### src/rtl/dmem_arbiter.sv
// Arbiter sharing one single-port synchronous data RAM between the core and a host/debug port.
// Optional macro DMEM_ARB_PERF_EN adds saturating stall_cycles / host_grants counters.
module dmem_arbiter #(
  parameter int ADDR_W       = 8,
  parameter int DATA_W       = 8,
  parameter int STARVE_LIMIT = 4
) (
  input  logic              clk,
  input  logic              rst,
  input  logic              cpu_req,
  input  logic              cpu_we,
  input  logic [ADDR_W-1:0] cpu_addr,
  input  logic [DATA_W-1:0] cpu_wdata,
  output logic [DATA_W-1:0] cpu_rdata,
  output logic              cpu_stall,
  input  logic              host_req,
  input  logic              host_we,
  input  logic [ADDR_W-1:0] host_addr,
  input  logic [DATA_W-1:0] host_wdata,
  output logic [DATA_W-1:0] host_rdata,
  output logic              host_ack,
  output logic              mem_en,
  output logic              mem_we,
  output logic [ADDR_W-1:0] mem_addr,
  output logic [DATA_W-1:0] mem_wdata,
  input  logic [DATA_W-1:0] mem_rdata
`ifdef DMEM_ARB_PERF_EN
  ,
  output logic [15:0]       stall_cycles,
  output logic [15:0]       host_grants
`endif
);

  typedef enum logic [1:0] {IDLE, CPU_RDW, HOST_RDW} state_t;

  state_t            state_q, state_d;
  logic [3:0]        wait_cnt_q, wait_cnt_d;
  logic [DATA_W-1:0] cpu_rdata_q, cpu_rdata_d;
  logic [DATA_W-1:0] host_rdata_q, host_rdata_d;
  logic              host_sel;
  logic              host_grant;
  logic [3:0]        wait_inc;

  assign host_sel   = host_req & (~cpu_req | (wait_cnt_q >= 4'(STARVE_LIMIT)));
  assign host_grant = (state_q == IDLE) & host_sel;
  assign wait_inc   = (wait_cnt_q == 4'hF) ? 4'hF : wait_cnt_q + 4'd1;

  always_ff @(posedge clk or negedge rst) begin
    if (!rst) begin
      state_q      <= IDLE;
      wait_cnt_q   <= 4'd0;
      cpu_rdata_q  <= '0;
      host_rdata_q <= '0;
    end else begin
      state_q      <= state_d;
      wait_cnt_q   <= wait_cnt_d;
      cpu_rdata_q  <= cpu_rdata_d;
      host_rdata_q <= host_rdata_d;
    end
  end

  always_comb begin
    state_d      = state_q;
    wait_cnt_d   = wait_cnt_q;
    cpu_rdata_d  = cpu_rdata_q;
    host_rdata_d = host_rdata_q;
    cpu_rdata    = cpu_rdata_q;
    host_rdata   = host_rdata_q;
    cpu_stall    = 1'b0;
    host_ack     = 1'b0;
    mem_en       = 1'b0;
    mem_we       = 1'b0;
    mem_addr     = '0;
    mem_wdata    = '0;

    case (state_q)
      IDLE: begin
        if (host_sel) begin
          mem_en     = 1'b1;
          mem_we     = host_we;
          mem_addr   = host_addr;
          mem_wdata  = host_wdata;
          cpu_stall  = cpu_req;
          wait_cnt_d = 4'd0;
          if (host_we) host_ack = 1'b1;
          else         state_d  = HOST_RDW;
        end else begin
          wait_cnt_d = host_req ? wait_inc : 4'd0;
          if (cpu_req) begin
            mem_en    = 1'b1;
            mem_we    = cpu_we;
            mem_addr  = cpu_addr;
            mem_wdata = cpu_wdata;
            if (!cpu_we) begin
              cpu_stall = 1'b1;
              state_d   = CPU_RDW;
            end
          end
        end
      end
      // The held cpu_req completes here; it is not reissued as a new access.
      CPU_RDW: begin
        cpu_rdata   = mem_rdata;
        cpu_rdata_d = mem_rdata;
        wait_cnt_d  = host_req ? wait_inc : 4'd0;
        state_d     = IDLE;
      end
      HOST_RDW: begin
        host_ack     = 1'b1;
        host_rdata   = mem_rdata;
        host_rdata_d = mem_rdata;
        cpu_stall    = cpu_req;
        wait_cnt_d   = 4'd0;
        state_d      = IDLE;
      end
      default: state_d = IDLE;
    endcase

    // Outputs are forced low while reset is asserted, without waiting for a clock edge.
    if (!rst) begin
      cpu_rdata  = '0;
      host_rdata = '0;
      cpu_stall  = 1'b0;
      host_ack   = 1'b0;
      mem_en     = 1'b0;
      mem_we     = 1'b0;
      mem_addr   = '0;
      mem_wdata  = '0;
    end
  end

`ifdef DMEM_ARB_PERF_EN
  logic [15:0] stall_cycles_q, host_grants_q;

  always_ff @(posedge clk or negedge rst) begin
    if (!rst) begin
      stall_cycles_q <= 16'd0;
      host_grants_q  <= 16'd0;
    end else begin
      if (cpu_stall && stall_cycles_q != 16'hFFFF) stall_cycles_q <= stall_cycles_q + 16'd1;
      if (host_grant && host_grants_q != 16'hFFFF) host_grants_q <= host_grants_q + 16'd1;
    end
  end

  assign stall_cycles = stall_cycles_q;
  assign host_grants  = host_grants_q;
`else
  logic unused_grant;
  assign unused_grant = host_grant;
`endif

endmodule

### config.mk
export PLATFORM = ihp-sg13g2
export DESIGN_NAME = dmem_arbiter
export DESIGN_NICKNAME = d
export VERILOG_FILES = /design/src/rtl/dmem_arbiter.sv
export SDC_FILE = /design/constraint.sdc
export NUM_CORES = 1
export LEC_CHECK = 0
export ABC_AREA = 1
export BUFFER_PORTS_ARGS = -buffer_cell sg13g2_buf_4
export CELL_PAD_IN_SITES_DETAIL_PLACEMENT = 0
export CELL_PAD_IN_SITES_GLOBAL_PLACEMENT = 1
export CORE_MARGIN = 25
export CORE_UTILIZATION = 28
export CTS_CLUSTER_DIAMETER = 50
export DETAILED_ROUTE_END_ITERATION = 8
export GPL_ROUTABILITY_DRIVEN = 0
export PLACE_DENSITY = 0.76
export SYNTH_ARGS = -nofsm -noshare
export SYNTH_HDL_FRONTEND = slang
export SYNTH_SLANG_ARGS = --single-unit
### constraint.sdc
create_clock -name clk -period 0.8 [get_ports clk]
set_input_delay 0.04 -clock clk [delete_from_list [all_inputs] [get_ports clk]]
set_output_delay 0.04 -clock clk [all_outputs]
set_load 0.01 [all_outputs]
==> impl_metrics.py, run 1 <==
metrics = {
    "floorplanning": {
        "dieArea_um2": 21500,
        "io_pins": 82,
        "dieHeight_um": 146,
        "n_tap_cell": 0,
        "initial_core_util_pct": 28.7,
        "coreArea_um2": 9070,
        "rows": 25,
        "die_x_um": 146,
    },
    "cts": {
        "clock_path_buffers": 2,
        "cts_tree": "done",
        "clockRootBuffer": "buf_4",
        "cts.sinks": 22,
        "numCtsBuffers": 5,
        "clkLatencyLatePin_ns": 0.19,
        "htreeDepth": 2,
        "clk_pin_slew_ns": 0.05,
    },
    "route": {
        "vias": 1878,
        "wl_per_cell_um": 25.0,
        "ant_nets": 0,
        "wirelength_um": 8820,
        "dr.pass1.iters": 4,
        "drt-vias-per-instance": 5.32,
        "drc": 0,
        "drt_iter0_drc": 85,
    },
    "min_path": {
        "min_path_type": "in -> reg",
        "min-delay-start": "mem_rdata[0]",
    },
    "synth": {
        "ys_seq_elements": 22,
        "synth_top_cell_by_area": "dfrbpq_1",
        "netlist_instances": 198,
        "synth_top_area_share_pct": 41.3,
        "synth_area_leaders": "dfrbpq_1, nand2_1, nand4_1",
        "synth_most_common_cell": "nand2_1",
        "ys_warn_count": 1,
        "ys_seq_area_share_pct": 41.3,
        "ys.flop_type": "dfrbpq_1",
        "synth_area_um2": 2610,
        "syn_avg_cell_area_um2": 13.2,
        "syn_nets": 244,
        "synth_cell_type_count": 17,
        "synth_common_cells": "nand2_1, a21oi_1, nand4_1",
    },
    "worst_setup_path": {
        "crit_start": "wait_cnt_q[3]$_DFFE_PN0P_",
        "endpoint": "mem_we",
        "max_stage_delay_ns": 0.19,
        "reg2reg_slack_ns": -0.24,
        "cp_data_required_time_ns": 0.76,
        "r2r-start": "state_q[0]$_DFFE_PN0P_",
        "cp-end-kind": "output port",
        "reg2regPathDepth": 10,
        "path_cells": "inv_2 > nand3_1 > nand2_2 > buf_8 > nand4_1 > a21oi_1 > buf_4",
        "startpoint_type": "flop",
        "slowest_stage": "dfrbpq_2",
        "criticalPathCategory": "reg -> out",
        "arrival_ns": 1.10,
        "cp_max_fo": 5,
        "reg2reg_to": "cpu_rdata_q[2]$_DFF_PN0_",
    },
    "power_and_ir_drop": {
        "p_sw_share_pct": 23.0,
        "combPwrFrac_pct": 33.3,
        "ir_drop_v": 0.00643,
        "p_leak_nw": 303,
        "p_int_w": 0.00269,
        "switching_power_w": 0.000802,
        "seqPwrFrac_pct": 52.8,
        "pwr-share-clk_pct": 13.9,
        "p_per_area_nw_per_um2": 699,
    },
    "sta": {
        "drv_slew": 0,
        "setup_viol": 54,
        "hold_viol_final": 0,
        "rsz0062_at_grt": "true",
        "whs_ns": 0.0378,
        "drv_fanout": 0,
        "final.setup.worst_slack_ns": -0.343,
        "worst_pin_slew_ns": 0.233,
        "min_period_over_period_pct": 143,
        "fmax_mhz": 875,
        "skew_ns": 0.00388,
        "period_minus_slack_ns": 1.14,
        "max_slew_margin_pct": 90.7,
    },
    "place": {
        "dp_worst_setup_slack_ns": -0.125,
        "place_hpwl_um": 7080,
        "port_buffers": 81,
    },
    "finish": {
        "drive_gt1_share_pct": 52.4,
        "synthToLayoutAreaGrowth_pct": 91.6,
        "nets": 399,
        "n_antenna_cell": 0,
    },
    "outcome": {
        "failed_checks": "negative setup slack",
        "outcome": "finished with violations",
    },
    "global_route": {
        "grt_max_degree": 9,
        "track_usage_pct": 5.54,
        "grt_pass1_vias": 2024,
        "antenna_found_initial": 0,
        "grt_overflow": 0,
        "grt_pass1_wl_um": 13400,
    },
    "job": {
        "cap_viol_max_count": 0,
    },
}
[power groups by stage]
stage | combinational [W] | clock, W | sequential, W
6_report | 0.00116 | 0.000484 | 0.00184
3_3_place_gp | 0.000898 | 0 | 0.00183
3_5_place_dp | 0.000901 | 0 | 0.00184
2_1_floorplan | 0.000376 | 0 | 0.00183
4_1_cts | 0.00109 | 0.000500 | 0.00184
5_1_grt | 0.00126 | 0.000544 | 0.00185
[layout by cell type, fill, tap and decap left out, drive strengths merged]
cell type / count
nor2b: 3
nor3: 2
dlygate4sd3: 1
nand2: 61
a21oi: 38
buf: 166
o21ai: 5
inv: 14
a221oi: 1
dfrbpq: 22
nand3: 4
nand4: 33
nor2: 3
[metrics by stage]
stage	cell area [um^2]	util (%)	setup TNS [ns]	power (W)	cells
5_1_grt	5000	55.1	-14.89	0.00366	353
3_3_place_gp	4240	46.7	-2.42	0.00273	328
6_report	5000	55.1	-10.29	0.00349	353
4_1_cts	4770	52.5	-9.12	0.00343	347
3_5_place_dp	4240	46.7	-3.06	0.00274	328
2_1_floorplan	2660	-	0	0.00220	198
[logic make-up (layout without fill, tap and decap cells)]
family | after synthesis | after routing | synth area share, %
AOI/OAI and AO/OA | 44 | 44 | 15.5
buffers and inverters | 26 | 181 | 8.00
DFF | 22 | 22 | 41.3
and+or+nand+nor | 106 | 106 | 35.1
[flip-flops by register name, indices dropped and copies added (netlist names)]
register	cells
cpu_rdata_q	8
wait_cnt_q	4
state_q	2
host_rdata_q	8
[how the worst min path moves through the flow]
stage | to | slack [ns] | depth (start not counted)
CTS | cpu_rdata_q[0]$_DFF_PN0_ | 0.02 | 3
global placement | state_q[1]$_DFFE_PN0P_ | 0.19 | 2
detailed placement | state_q[1]$_DFFE_PN0P_ | 0.19 | 2
finish | cpu_rdata_q[0]$_DFF_PN0_ | 0.04 | 3
global route | wait_cnt_q[3]$_DFFE_PN0P_ | 0.04 | 1
floorplan | state_q[1]$_DFFE_PN0P_ | 0.1 | 1
[cell type report]
class | count | area, um^2
Inverter | 12 | 94.3
Multi-Input combinational cell | 150 | 1600
Clock buffer | 5 | 72.6
Clock inverter | 2 | 10.9
Timing Repair Buffer | 162 | 2140
Fill cell | 516 | 4080
Sequential cell | 22 | 1080
[repair_timing]
action / 4_1_cts / 5_1_grt
endpoints found under the hold margin: 1 / 0
pin swaps: 14 / 12
setup endpoints to repair: 51 / 58
setup buffers: 12 / 8
hold buffers: 1 / 0
resized for setup: 72 / 24
[routing by layer]
| metal | wire [um] | global-route usage (%) |
|---|---|---|
| Metal2 | 5040 | 14.5 |
| Metal5 | 0 | 0 |
| Metal3 | 3710 | 8.35 |
| Metal4 | 68 | 0 |
[worst max-delay path, delay by kind of cell, from the launching register on]
family | cells | cell delay [ns]
buffers and inverters | 3 | 0.25
AND/OR/NAND/NOR | 3 | 0.35
AO/OA/AOI/OAI | 1 | 0.12
flip-flops | 1 | 0.19
Note: power is estimated with default switching activity, not from simulation.
==> run 2, diff against run 1 <==
--- a/config.mk
+++ b/config.mk
@@ -14,7 +14,7 @@
 export CTS_CLUSTER_DIAMETER = 50
 export DETAILED_ROUTE_END_ITERATION = 8
 export GPL_ROUTABILITY_DRIVEN = 0
-export PLACE_DENSITY = 0.76
+export PLACE_DENSITY_LB_ADDON = 0.1
 export SYNTH_ARGS = -nofsm -noshare
 export SYNTH_HDL_FRONTEND = slang
 export SYNTH_SLANG_ARGS = --single-unit
==> run 2 against run 1 <==
Effect of this change: the flow still finishes with violations (negative setup slack); utilization is 3.1 points higher; via count is 3.4% higher; first-iteration DRC count is 36% higher; hold slack worse by 0.0097 ns; final area is 5.6% higher; fmax is 0.92% higher; sequential cell count stayed put.
==> impl_metrics.py, run 2 (synthesis gave the netlist of run 1 again) <==
metrics = {
    "min_path": {
        "min-delay-start": "mem_rdata[2]",
        "whs_endpoint": "cpu_rdata_q[2]$_DFF_PN0_",
        "min_path_type": "in -> reg",
        "min_path_cells": 3,
    },
    "power_and_ir_drop": {
        "p_leak_nw": 287,
        "finalPower_w": 0.00361,
        "ir_drop_v": 0.0103,
        "p_per_area_nw_per_um2": 684,
    },
    "finish": {
        "mostFrequentLayoutCells": "buf_4, buf_1, nand2_2",
        "multiInputGateArea_um2": 1600,
        "design_area_um2": 5270,
        "nets": 417,
        "synthToLayoutAreaGrowth_pct": 102,
        "layout.cells.most_common": "buf_4",
        "n_antenna_cell": 0,
        "drive_gt1_share_pct": 53.9,
        "num-fill-cells": 517,
        "regArea_um2": 1080,
        "largestRegisters": "cpu_rdata_q: 8 flops, host_rdata_q: 8 flops, wait_cnt_q: 4 flops",
    },
    "floorplanning": {
        "die_x_um": 146,
        "rows": 25,
        "n_tap_cell": 0,
        "initial_core_util_pct": 28.7,
        "dieHeight_um": 146,
        "dieArea_um2": 21500,
        "coreArea_um2": 9070,
        "io_pins": 82,
    },
    "route": {
        "dr.pass1.iters": 5,
        "drt-vias-per-instance": 5.23,
        "wl_per_cell_um": 24.9,
        "drt_iter0_drc": 116,
        "drc": 0,
        "wirelength_um": 9230,
        "vias": 1942,
        "ant_nets": 0,
    },
    "sta": {
        "min_period_over_period_pct": 142,
        "rsz0062_at_grt": "true",
        "period_minus_slack_ns": 1.13,
        "drv_slew": 0,
        "hold_viol_final": 0,
        "skew_ns": 0.00321,
        "fmax_mhz": 883,
        "drv_fanout": 0,
        "final.setup.worst_slack_ns": -0.333,
        "setup_viol": 49,
        "max_slew_margin_pct": 89.6,
        "worst_pin_slew_ns": 0.260,
    },
    "global_route": {
        "grt_overflow": 0,
        "grt_pass1_wl_um": 13900,
        "grt_pass1_vias": 2066,
        "grt_max_degree": 9,
        "antenna_found_initial": 0,
        "track_usage_pct": 5.78,
    },
    "worst_setup_path": {
        "crit_start": "wait_cnt_q[3]$_DFFE_PN0P_",
        "cp-end-kind": "output port",
        "arrival_ns": 1.09,
        "reg2reg_slack_ns": -0.08,
        "cp_max_fo": 6,
        "r2r-start": "wait_cnt_q[3]$_DFFE_PN0P_",
        "startpoint_type": "flop",
        "reg2regPathDepth": 7,
        "cp_data_required_time_ns": 0.76,
        "reg2reg_to": "wait_cnt_q[2]$_DFFE_PN0P_",
        "criticalPathCategory": "reg -> out",
    },
    "job": {
        "cap_viol_max_count": 0,
    },
    "cts": {
        "cts.sinks": 22,
        "clk_pin_slew_ns": 0.05,
        "numCtsBuffers": 5,
        "clock_path_buffers": 2,
        "cts_tree": "done",
        "clkLatencyLatePin_ns": 0.20,
        "clockRootBuffer": "buf_4",
        "htreeDepth": 2,
    },
    "place": {
        "dp_worst_setup_slack_ns": -0.146,
        "port_buffers": 81,
        "postPlaceCellArea_um2": 4430,
        "place_hpwl_um": 7430,
    },
    "outcome": {
        "failed_checks": "negative setup slack",
        "outcome": "finished with violations",
    },
}
run 2: changes by cell type in the layout (fill, tap and decap cells not counted), moves of 4 or more:
cell / before / now
buf_1: 55 / 60
buf_8: 25 / 29
buf_2: 14 / 18
buf_4: 71 / 75
run 2: critical path: stages, from the launching register on:
cell	delay, ns
dfrbpq_2	0.19
inv_2	0.03
nand3_1	0.13
nand2_2	0.10
buf_2	0.12
nand4_1	0.14
a21oi_2	0.09
buf_4	0.11
run 2: worst max path at each step:
stage	end
6_report	mem_wdata[5]
2_1_floorplan	mem_addr[0]
5_1_grt	mem_addr[0]
4_1_cts	mem_wdata[2]
3_5_place_dp	mem_wdata[2]
3_3_place_gp	mem_wdata[5]
run 2: routing by layer:
| layer | up-vias | wire (um) | GRT usage [%] |
|---|---|---|---|
| Metal1 | 1063 | - | - |
| Metal2 | 860 | 4940 | 13.9 |
| Metal3 | 19 | 4210 | 9.70 |
| Metal4 | 0 | 88 | 0 |
| Metal5 | - | 0 | 0 |
run 2: what timing repair did:
item	in CTS	in global routing
hold buffers	1	0
setup buffers	16	14
resized for setup	32	79
pin swaps	6	21
endpoints found under the setup margin	56	58
hold endpoints to repair	1	0
run 2: where the power goes:
part	total, W	internal (W)	switching (W)
clock	0.000497	0.000238	0.000259
combinational	0.00127	0.000751	0.000521
sequential	0.00184	0.00178	0.0000568
total	0.00361	0.00277	0.000836
run 2: area by class of cell:
class | instances | share of cell area, %
Clock inverter | 2 | 0.206
Sequential cell | 22 | 20.5
Clock buffer | 5 | 1.38
Multi-Input combinational cell | 150 | 30.3
Inverter | 12 | 1.96
Timing Repair Buffer | 180 | 45.6
run 2: per-stage QoR:
step	std cells	hold WS, ns	setup TNS, ns	utilization [%]
after global routing	371	0.0280	-14.40	58.1
after global placement	343	0.186	-2.24	48.9
after CTS	367	0.0228	-10.72	53.2
final	371	0.0281	-9.52	58.1
after detailed placement	343	0.184	-3.06	48.9
after floorplan	198	0.0987	0	-
